**config.mk**
```make
export PLATFORM = asap7
export DESIGN_NAME = seg_scan_hm_flat
export DESIGN_NICKNAME = d
export VERILOG_FILES = /design/src/rtl/seg_pkg.sv /design/src/rtl/seg_scan_hm_if.sv /design/src/rtl/seg_decode.sv /design/src/rtl/seg_scan_hm.sv /design/src/flat_wrapper.sv
export SDC_FILE = /design/constraint.sdc
export NUM_CORES = 1
export LEC_CHECK = 0
export BUFFER_PORTS_ARGS = -buffer_cell BUFx2_ASAP7_75t_R
export CORE_ASPECT_RATIO = 2
export CORE_UTILIZATION = 58
export CORNER = BC
export CTS_CLUSTER_DIAMETER = 25
export DETAILED_ROUTE_END_ITERATION = 10
export PLACE_DENSITY = 0.79
export SLEW_MARGIN = 20
export SYNTH_ARGS = -nofsm -noshare
export SYNTH_HDL_FRONTEND = slang
export SYNTH_SLANG_ARGS = --single-unit
```
**constraint.sdc**
```tcl
# times in ps, capacitances in fF
create_clock -name sys_clk -period 710 [get_ports sys_clk]
set_input_delay 106.5 -clock sys_clk [delete_from_list [all_inputs] [get_ports sys_clk]]
set_output_delay 106.5 -clock sys_clk [all_outputs]
set_load 10 [all_outputs]
```
**src/rtl/seg_pkg.sv**
```systemverilog
// seg_pkg: shared constants and helpers for the multiplexed HH:MM display scanner.
//   - active-low segment codes for digits 0-9, dash and blank (bit 7 = dp)
//   - active-low digit-select encodings, one per scan position
//   - scan position enum and small digit-extraction helpers
package seg_pkg;

  localparam logic [7:0] SEG_0     = 8'hC0;
  localparam logic [7:0] SEG_1     = 8'hF9;
  localparam logic [7:0] SEG_2     = 8'hA4;
  localparam logic [7:0] SEG_3     = 8'hB0;
  localparam logic [7:0] SEG_4     = 8'h99;
  localparam logic [7:0] SEG_5     = 8'h92;
  localparam logic [7:0] SEG_6     = 8'h82;
  localparam logic [7:0] SEG_7     = 8'hF8;
  localparam logic [7:0] SEG_8     = 8'h80;
  localparam logic [7:0] SEG_9     = 8'h90;
  localparam logic [7:0] SEG_DASH  = 8'hBF;
  localparam logic [7:0] SEG_BLANK = 8'hFF;

  localparam logic [3:0] SEL_MIN1  = 4'b1110;
  localparam logic [3:0] SEL_MIN10 = 4'b1101;
  localparam logic [3:0] SEL_HR1   = 4'b1011;
  localparam logic [3:0] SEL_HR10  = 4'b0111;
  localparam logic [3:0] SEL_NONE  = 4'b1111;

  localparam logic [7:0] MIN_MAX  = 8'd59;
  localparam logic [7:0] HOUR_MAX = 8'd23;

  typedef enum logic [1:0] {
    DIG_MIN1  = 2'd0,
    DIG_MIN10 = 2'd1,
    DIG_HR1   = 2'd2,
    DIG_HR10  = 2'd3
  } dig_e;

  // g..a pattern of a decimal digit; anything above 9 shows blank
  function automatic logic [6:0] seg_code(input logic [3:0] d);
    logic [6:0] c;
    case (d)
      4'd0:    c = SEG_0[6:0];
      4'd1:    c = SEG_1[6:0];
      4'd2:    c = SEG_2[6:0];
      4'd3:    c = SEG_3[6:0];
      4'd4:    c = SEG_4[6:0];
      4'd5:    c = SEG_5[6:0];
      4'd6:    c = SEG_6[6:0];
      4'd7:    c = SEG_7[6:0];
      4'd8:    c = SEG_8[6:0];
      4'd9:    c = SEG_9[6:0];
      default: c = SEG_BLANK[6:0];
    endcase
    return c;
  endfunction

  // Compare ladder instead of a divider; exact for 0..99, which covers
  // every value that is not already replaced by a dash.
  function automatic logic [3:0] tens_of(input logic [7:0] v);
    logic [3:0] t;
    t = 4'd0;
    for (int k = 1; k <= 9; k++) begin
      if (v >= 8'(k * 10)) t = 4'(k);
    end
    return t;
  endfunction

  function automatic logic [3:0] ones_of(input logic [7:0] v);
    return 4'(v - 8'(tens_of(v)) * 8'd10);
  endfunction

endpackage

```
**src/rtl/seg_scan_hm_if.sv**
```systemverilog
// seg_scan_hm_if: time inputs and display outputs of the scanner.
//   hour[7:0], min[7:0] : binary time values (master -> slave)
//   sec_flag            : one-cycle pulse per second (master -> slave)
//   sel[3:0]            : active-low digit select (slave -> master)
//   seg[7:0]            : active-low segments, bit 7 = dp (slave -> master)
interface seg_scan_hm_if;
  logic [7:0] hour;
  logic [7:0] min;
  logic       sec_flag;
  logic [3:0] sel;
  logic [7:0] seg;

  modport master (output hour, output min, output sec_flag,
                  input  sel,  input  seg);
  modport slave  (input  hour, input  min, input  sec_flag,
                  output sel,  output seg);
endinterface

```
**src/rtl/seg_decode.sv**
```systemverilog
// seg_decode: one digit to g..a segment pattern (active-low).
//   i_digit[3:0] : decimal digit 0..9
//   i_blank      : force all segments off
//   i_dash       : force a dash (only g lit); wins over i_blank
//   o_seg[6:0]   : g..a
module seg_decode
  import seg_pkg::*;
(
  input  logic [3:0] i_digit,
  input  logic       i_blank,
  input  logic       i_dash,
  output logic [6:0] o_seg
);

  always_comb begin
    o_seg = seg_code(i_digit);
    if (i_dash)       o_seg = SEG_DASH[6:0];
    else if (i_blank) o_seg = SEG_BLANK[6:0];
  end

endmodule

```
**src/rtl/seg_scan_hm.sv**
```systemverilog
// seg_scan_hm: 4-digit multiplexed HH:MM display scanner.
//   sys_clk    : system clock, rising edge
//   sys_rst    : synchronous active-high reset
//   bus.hour   : binary hour 0..23 (out of range shows dashes)
//   bus.min    : binary minute 0..59 (out of range shows dashes)
//   bus.sec_flag : colon toggle pulse
//   bus.sel    : registered active-low digit select
//   bus.seg    : registered active-low segments, bit 7 = colon dp
// Parameter SCAN_CNT_MAX: last value of the per-digit dwell counter.
//
// Scan position FSM:
//   state     | meaning
//   DIG_MIN1  | driving minute ones  (sel 1110)
//   DIG_MIN10 | driving minute tens  (sel 1101)
//   DIG_HR1   | driving hour ones, carries the colon dp (sel 1011)
//   DIG_HR10  | driving hour tens; leaving it starts a new frame (sel 0111)
module seg_scan_hm
  import seg_pkg::*;
#(
  parameter int SCAN_CNT_MAX = 49_999
) (
  input  logic          sys_clk,
  input  logic          sys_rst,
  seg_scan_hm_if.slave  bus
);

  localparam int CNT_W = (SCAN_CNT_MAX > 0) ? $clog2(SCAN_CNT_MAX + 1) : 1;

  logic [CNT_W-1:0] r_cnt;
  logic             w_tick;
  logic             w_frame;

  dig_e             r_dig;
  dig_e             w_dig_nxt;

  logic [7:0]       r_snap_hour;
  logic [7:0]       r_snap_min;
  logic [7:0]       w_hour_nxt;
  logic [7:0]       w_min_nxt;
  logic             r_colon;
  logic             w_colon_nxt;

  logic [3:0]       w_digit;
  logic             w_blank;
  logic             w_dash;
  logic [6:0]       w_dec;
  logic [3:0]       w_sel_nxt;
  logic [7:0]       w_seg_nxt;

  logic [3:0]       r_sel;
  logic [7:0]       r_seg;

  assign w_tick  = (r_cnt == CNT_W'(SCAN_CNT_MAX));
  assign w_frame = w_tick && (r_dig == DIG_HR10);

  always_ff @(posedge sys_clk) begin
    if (sys_rst)     r_cnt <= '0;
    else if (w_tick) r_cnt <= '0;
    else             r_cnt <= r_cnt + CNT_W'(1);
  end

  // The output register is loaded from the post-tick view (next position,
  // next snapshot, next colon) so a frame shows the values sampled on its
  // own boundary edge and a coincident sec_flag lands in the same update.
  assign w_hour_nxt  = w_frame ? bus.hour : r_snap_hour;
  assign w_min_nxt   = w_frame ? bus.min  : r_snap_min;
  assign w_colon_nxt = r_colon ^ bus.sec_flag;

  always_ff @(posedge sys_clk) begin
    if (sys_rst) begin
      r_dig       <= DIG_HR10;
      r_snap_hour <= '0;
      r_snap_min  <= '0;
      r_colon     <= 1'b0;
    end else begin
      r_dig       <= w_dig_nxt;
      r_snap_hour <= w_hour_nxt;
      r_snap_min  <= w_min_nxt;
      r_colon     <= w_colon_nxt;
    end
  end

  always_comb begin
    w_dig_nxt = r_dig;
    w_sel_nxt = SEL_NONE;
    w_digit   = 4'd0;
    w_blank   = 1'b0;
    w_dash    = 1'b0;

    if (w_tick) begin
      case (r_dig)
        DIG_MIN1:  w_dig_nxt = DIG_MIN10;
        DIG_MIN10: w_dig_nxt = DIG_HR1;
        DIG_HR1:   w_dig_nxt = DIG_HR10;
        DIG_HR10:  w_dig_nxt = DIG_MIN1;
        default:   w_dig_nxt = DIG_MIN1;
      endcase
    end

    case (w_dig_nxt)
      DIG_MIN1: begin
        w_sel_nxt = SEL_MIN1;
        w_digit   = ones_of(w_min_nxt);
        w_dash    = (w_min_nxt > MIN_MAX);
      end
      DIG_MIN10: begin
        w_sel_nxt = SEL_MIN10;
        w_digit   = tens_of(w_min_nxt);
        w_dash    = (w_min_nxt > MIN_MAX);
      end
      DIG_HR1: begin
        w_sel_nxt = SEL_HR1;
        w_digit   = ones_of(w_hour_nxt);
        w_dash    = (w_hour_nxt > HOUR_MAX);
      end
      DIG_HR10: begin
        w_sel_nxt = SEL_HR10;
        w_digit   = tens_of(w_hour_nxt);
        w_dash    = (w_hour_nxt > HOUR_MAX);
        w_blank   = (w_hour_nxt < 8'd10);
      end
      default: begin
        w_sel_nxt = SEL_NONE;
      end
    endcase
  end

  seg_decode u_dec (
    .i_digit (w_digit),
    .i_blank (w_blank),
    .i_dash  (w_dash),
    .o_seg   (w_dec)
  );

  assign w_seg_nxt = {~((w_dig_nxt == DIG_HR1) && w_colon_nxt), w_dec};

  // Outputs hold all-off after reset until the first scan tick.
  always_ff @(posedge sys_clk) begin
    if (sys_rst) begin
      r_sel <= SEL_NONE;
      r_seg <= SEG_BLANK;
    end else if (w_tick) begin
      r_sel <= w_sel_nxt;
      r_seg <= w_seg_nxt;
    end
  end

  assign bus.sel = r_sel;
  assign bus.seg = r_seg;

endmodule

```
**src/flat_wrapper.sv**
```systemverilog
// flat-port wrapper written by rule: the top's interface ports become plain ports
module seg_scan_hm_flat import seg_pkg::*;
#(
  parameter int SCAN_CNT_MAX = 49_999
)
  (sys_clk, sys_rst, bus_hour, bus_min, bus_sec_flag, bus_sel, bus_seg);
  seg_scan_hm_if bus_i ();
  input  logic sys_clk;
  input  logic sys_rst;
  input wire logic [$bits(bus_i.hour)-1:0] bus_hour;
  input wire logic [$bits(bus_i.min)-1:0] bus_min;
  input wire logic [$bits(bus_i.sec_flag)-1:0] bus_sec_flag;
  output wire logic [$bits(bus_i.sel)-1:0] bus_sel;
  output wire logic [$bits(bus_i.seg)-1:0] bus_seg;
  assign bus_i.hour = bus_hour;
  assign bus_i.min = bus_min;
  assign bus_i.sec_flag = bus_sec_flag;
  assign bus_sel = bus_i.sel;
  assign bus_seg = bus_i.seg;
  seg_scan_hm #(.SCAN_CNT_MAX(SCAN_CNT_MAX)) u_core (.sys_clk(sys_clk), .sys_rst(sys_rst), .bus(bus_i));
endmodule
```
==> results of run 1 <==
## logic make-up after synthesis
kind of cell | after synthesis | synth area share
AOI/OAI and AO/OA | 107 | 0.235
DFF | 47 | 0.272
adders and majority gates | 3 | 0.0107
buffers and inverters | 75 | 0.0841
and+or+nand+nor | 190 | 0.353
xor gates and xnor gates | 14 | 0.0451
## synth_stat cells (2+ instances only)
cell	n	area share
AND2x2	30	0.052
AND3x1	25	0.043
AND4x1	7	0.014
AND5x1	23	0.053
AO211x2	3	0.014
AO21x1	44	0.076
AO21x2	2	0.0040
AO221x1	3	0.0087
AO32x1	2	0.0046
AOI211x1	3	0.010
AOI21x1	12	0.028
AOI22x1	2	0.0058
BUFx2	19	0.027
BUFx3	3	0.0052
BUFx6f	2	0.0058
DFFHQNx1	47	0.27
FAx1	2	0.0081
INVx1	50	0.043
NAND2x1	35	0.061
NOR2x1	22	0.038
OA211x2	11	0.025
OA21x2	12	0.024
OAI21x1	8	0.018
OR2x2	11	0.019
OR3x1	20	0.035
OR4x1	11	0.022
OR5x1	3	0.0069
XNOR2x1	2	0.0069
XNOR2x2	7	0.022
XOR2x2	5	0.016
## state kept, by name (all words and copies together) (netlist names)
signal and cells:
u_core.r_colon 1, u_core.r_snap_min 8, u_core.r_cnt 16, u_core.r_dig 2
u_core.bus.sel 4, u_core.bus.seg 8, u_core.r_snap_hour 8
## stage by stage
stage	setup slack (ps)	instance area, µm²
after floorplan	228	50.5
after global placement	165	53.4
after detailed placement	158	53.4
after CTS	155	54.3
after global routing	139	54.3
final	149	54.3
## worst register-to-register path, delay by kind of cell, from the launching register on
kind	cells	stage delay (ps)
simple gates	5	201
buf+inv	1	9
flops	1	55
compound gates	7	194
fa+ha+maj	1	20
xor+xnor	3	70
## area by class of cell
cell class              count  area [µm²]
multi-input cells         314        32.5
fillers                   487        30.4
flip-flops and latches     47        13.7
well taps                  96        2.80
repair buffers             30        2.19
inverters                  50        2.19
clock buffers               8       0.889
## power breakdown
group | internal [mW] | switching (mW)
sequential | 0.0999 | 0.00110
combinational | 0.00451 | 0.00571
clock | 0.0300 | 0.0322
## layer usage
metal | share of wire | global-route usage
M7 | 0 | 0
M4 | 0.050 | 0.0167
M5 | 0.061 | 0.0508
M3 | 0.60 | 0.257
M2 | 0.29 | 0.159
M6 | 0 | 0
## how the worst min path moves through the flow
stage                                 start           endpoint  slack [ps]  cells past startpoint
final                     u_core.bus.seg[2]  u_core.bus.seg[2]          36                      1
after global routing      u_core.bus.seg[2]  u_core.bus.seg[2]          38                      1
after CTS                 u_core.bus.seg[2]  u_core.bus.seg[2]          36                      1
after detailed placement  u_core.bus.seg[2]  u_core.bus.seg[2]          35                      1
after global placement    u_core.bus.seg[5]  u_core.bus.seg[5]          35                      1
after floorplan           u_core.bus.seg[5]  u_core.bus.seg[5]          34                      1
==> metrics, run 1 <==
share of cells above drive strength 1=0.276; Final nets=469; Placeable Area=around 85 µm²; Inserted Clock Buffers=5; Pleak=37.0 nW; CTS tree=built; Initial DRT Pass Iterations=3; Root Driver=BUFx4; Post-Synthesis Cells=~440; arrival time worst endpoint=593 ps; synthesized area=around 50 µm²; first-pass GRT wire length=1.70 mm; largest net degree at the start of global routing=42; crit start category=flop; sequential-to-total area share from yosys stat=0.272; final setup vio count=0; syn nets=457; CP delay by family, top=simple AND/OR/NAND/NOR gates; Antenna diodes=0; Final Max Tran Viols=0; Buf+Inv Stages, Crit Path=1; number of global-route vias before repair=3772; final hold vios=0; GPL Wtd Cong=between 0.5 and 0.6; CTS resizes=0; Die H=15.2 µm; total power=0.173 mW; H-Tree Depth=2; synthesized flop and latch total=47; crit path time final=roughly 560 ps; type of the tightest min-delay check=flop to flop; Syn Area/Cell=approximately 0.12 µm²; total track usage=0.101; Setup CP Type=flop to flop; Critical Path Max Stage Delay=roughly 75 ps; post-route ant nets=0; Clock Path Buffers=2; DRC=0; Port Buffers=30; WHS=approximately 36 ps; clock skew=approximately 3.5 ps; commonest non-fill, non-tap cell in the layout=INVx1; Critical Path RT=roughly 740 ps; Synth Flop Type=DFFHQNx1; crit path from=u_core.r_cnt[0]; global route total overflow=0; wire length on M3=between 600 and 700 µm; Slew @ Worst Pin=143 ps; ys async rst share=0; Peak VDD IR=0.000991 V; final worst-path cycle share=0.789; final core occ=0.641; CP max stage cell=OR4x2; hpwl dp=840 µm; setup TNS=0 ps; stages on the worst setup path=17; CP Capture Point=u_core.bus.seg[2]; r2r setup slk=149 ps; max cap viols=0; CP cell instances=OR4x1 > OR4x1 > OR4x2 > AO21x1 > OA211x2 > OA221x2 > AO21x2 > INVx1 > NAND2x1 > FAx1 > XOR2x2 > XNOR2x2 > XNOR2x1 > OA21x2 > AO221x1 > OR4x1 > AOI22x1; crit path max fanout=41; Placed Cells=537; Reg2Reg Depth=17; capturing point of the worst reg2reg path=u_core.bus.seg[2]; slew margin rel.=0.554; start of the worst register-to-register path=u_core.r_cnt[0]; RSZ-0062 raised after global routing=no; DR vias=about 3.9k; Critical Path End Type=flop; Area Growth Syn to Fin=7.57%; fin cells=545; Max Fclk=1780 MHz; routed wire length per instance=1.99 µm; Synth warnings=1; Core Rows=48; wire length on M2=311 µm; Power Density=about 3200 nW/µm²; M4 wire length=54 µm; outcome=finished clean; clk slew on worst S/H paths=19 ps; post-CTS setup buffers=0; Die X=roughly 8.6 µm; later-pin clock latency in the skew report=44 ps; DR vias/cell=7.20; most frequent cells in the layout=50 x INVx1, 47 x DFFHQNx1, 44 x AO21x1; drt total wl=1.08 mm; distinct cell type count after synthesis=40; hold_buf cts=0; effective utilization at floorplan=0.596; most numerous cell on the critical path=OR4x1; initial DRC count=128; clock sink count=47; die area=between 100 and 150 µm²; I/O pins=31
Note: power is estimated with default switching activity, not from simulation.
==> inputs of run 2 (changes only) <==
ABC_AREA = 1   (was not set)
clock period = 532 ps   (was 710 ps; I/O delays follow)
==> run 2 against run 1 <==
Effect of this change:
- clock-buffer cell count down 2
- maximum frequency rose by 17%
- core utilization grew 0.96 points
- area after synthesis rose by 7.6%
- setup slack got worse by 95 ps
- global-route usage shrank 0.71 points
- power is 34% higher
- wire length shrank 5.4%
- hold slack gained 1.2 ps
- synthesized cell count increased by 11%
- largest cell class unchanged
==> metrics, run 2 <==
Internal Pwr Total=0.176 mW; Post-Synthesis Cells=485; fin cells=about 620; largest net degree at the start of global routing=21; Antenna diodes=0; Synth warnings=1; cell taking the most area after synthesis=DFFHQNx1; Placeable Area=a little over 90 µm²; clock sink count=47; post-route cell area=59.8 µm²; clock skew=4.05 ps; clk slew on worst S/H paths=24 ps; wire length on M3=644 µm; arrival time worst endpoint=515 ps; most frequent cell after synthesis=NOR2x1; Post-synth top cells=83 x NOR2x1, 69 x INVx1, 68 x NAND2x1; ys async rst share=0; global route total overflow=0; DR vias/cell=6.05; final setup vio count=0; start of the worst register-to-register path=u_core.r_cnt[0]; hold path cells=1; outcome=finished clean; DR vias=3730; fin worst setup slack=between 50 and 60 ps; number of flip-flops in the largest register=16; H-Tree Depth=2; distinct cell type count after synthesis=31; Clk pwr share=0.370; total power=0.232 mW; Critical Path Max Stage Delay=between 50 and 60 ps; Min-Delay Endpoint=u_core.bus.sel[0]; I/O pins=31; Setup CP Type=flop to flop; RSZ-0062 raised after global routing=no; most frequent cells in the layout=83 x NOR2x1, 69 x INVx1, 68 x NAND2x1; commonest non-fill, non-tap cell in the layout=NOR2x1; CP cell instances=NOR2x2 > NAND2x2 > INVx4 > NAND2x2 > NOR2x2 > NAND2x2 > NAND2x1 > NAND2x2 > AOI21x1 > INVx1 > OAI21x1 > AOI21x1 > OAI21x1 > AOI21x1 > NAND2x1 > FAx1 > XNOR2x2 > XOR2x2 > XOR2x2 > AOI21x1 > NAND2x2 > NOR2x1 > NAND2x1 > AO21x2; final hold vios=0; Clock Path Buffers=2; Placed Cells=609; initial DRC count=49; Worst Hold Launch=u_core.bus.sel[0]; Initial DRT Pass Iterations=4; Buf+Inv Stages, Crit Path=2; CTS resizes=0; Critical Path RT=570 ps; type of the tightest min-delay check=flop to flop; Area contributors post-synth=DFFHQNx1 25%, NOR2x1 13%, NAND2x1 11%; WHS=36.8 ps; crit path time final=about 480 ps; setup TNS=0 ps; CTS tree=built; syn nets=around 510; Synth Flop Type=DFFHQNx1; most numerous cell on the critical path=NAND2x2; later-pin clock latency in the skew report=46 ps; M4 wire length=46 µm; synthesized area=54.3 µm²; Die H=15.7 µm; Top Layer Used=M5; Critical Path End Type=flop; most flop-heavy register=u_core.r_cnt; final core occ=0.651; Port Buffers=30; share of cells above drive strength 1=0.242; Power Density=about 3900 nW/µm²; crit path max fanout=12; DRC=0; Comb power frac=0.053; number of global-route vias before repair=around 3.9k; first-pass GRT wire length=1.65 mm; CP delay by family, top=simple AND/OR/NAND/NOR gates; hpwl dp=881 µm; drt total wl=1.02 mm; max cap viols=0; sequential power share=0.577; post-route ant nets=0; die area=139 µm²; Placed Instance Area=slightly below 60 µm²; Net Sw Frac=0.242; GPL Wtd Cong=about 0.57; Place WS=55.2 ps; Synth top area share=0.252; r2r setup slk=55 ps; Reg2Reg Depth=24; Core Rows=50; Die X=8.84 µm; hold_buf cts=0; capturing point of the worst reg2reg path=u_core.bus.seg[6]; wire length on M2=274 µm; Max Fclk=2100 MHz; Area Growth Syn to Fin=10.0%; total track usage=0.0944; Root Driver=BUFx4; effective utilization at floorplan=0.591; sequential-to-total area share from yosys stat=0.252; Peak VDD IR=0.00132 V; routed wire length per instance=1.66 µm; final worst-path cycle share=0.897; post-CTS setup buffers=0; stages on the worst setup path=24; crit start category=flop; Pleak=41.5 nW; Final Max Tran Viols=0; Slew @ Worst Pin=96.4 ps; slew margin rel.=0.699; CP max stage cell=DFFHQNx1; Final nets=537; Syn Area/Cell=0.112 µm²; Inserted Clock Buffers=5; Psw=0.0561 mW; synthesized flop and latch total=47
-- run 2: cell count changes in the layout (fill, tap and decap cells not counted), moves of 23 or more --
cell,change
NAND2x1,+33
AO21x1,-28
NOR2x1,+61
OAI21x1,+35
AND5x1,-23
-- run 2: cell type report --
cell class | count | area, µm²
clock inverter | 2 | 0.175
clock buffer | 6 | 0.744
sequential | 47 | 13.7
multi-input combinational | 347 | 35.9
tap | 100 | 2.92
inverter | 81 | 3.75
fill | 553 | 32.1
timing repair buffer | 34 | 2.54
-- run 2: worst max-delay path by stage --
stage                          startpoint                 to  slack [ps]
after global routing      u_core.r_cnt[0]  u_core.bus.seg[6]          37
after CTS                 u_core.r_cnt[0]  u_core.bus.seg[6]          58
after global placement    u_core.r_cnt[0]  u_core.bus.seg[6]          59
final                     u_core.r_cnt[0]  u_core.bus.seg[6]          55
after detailed placement  u_core.r_cnt[0]  u_core.bus.seg[6]          55
after floorplan           u_core.r_cnt[0]  u_core.bus.seg[6]          87
-- run 2: power groups by stage --
stage	clock, mW	sequential (mW)	combinational [mW]
floorplan	0	0.139	0.00802
global placement	0	0.140	0.0124
detailed placement	0	0.140	0.0124
CTS	0.0867	0.134	0.0124
global route	0.0898	0.134	0.0129
finish	0.0859	0.134	0.0123
-- run 2: cells by family after synthesis --
family | after synthesis | share of synthesized area
AOI/OAI and AO/OA | 103 | 0.213
xor gates and xnor gates | 7 | 0.0207
adders and majority gates | 2 | 0.00752
buffers and inverters | 91 | 0.0859
DFF | 47 | 0.252
and+or+nand+nor | 235 | 0.421
-- run 2: per-layer routing --
layer | up-vias | global-route usage
M1 | 1573 | -
M2 | 1993 | 0.137
M3 | 121 | 0.247
M4 | 43 | 0.0168
M5 | 0 | 0.0446
M6 | 0 | 0
M7 | - | 0
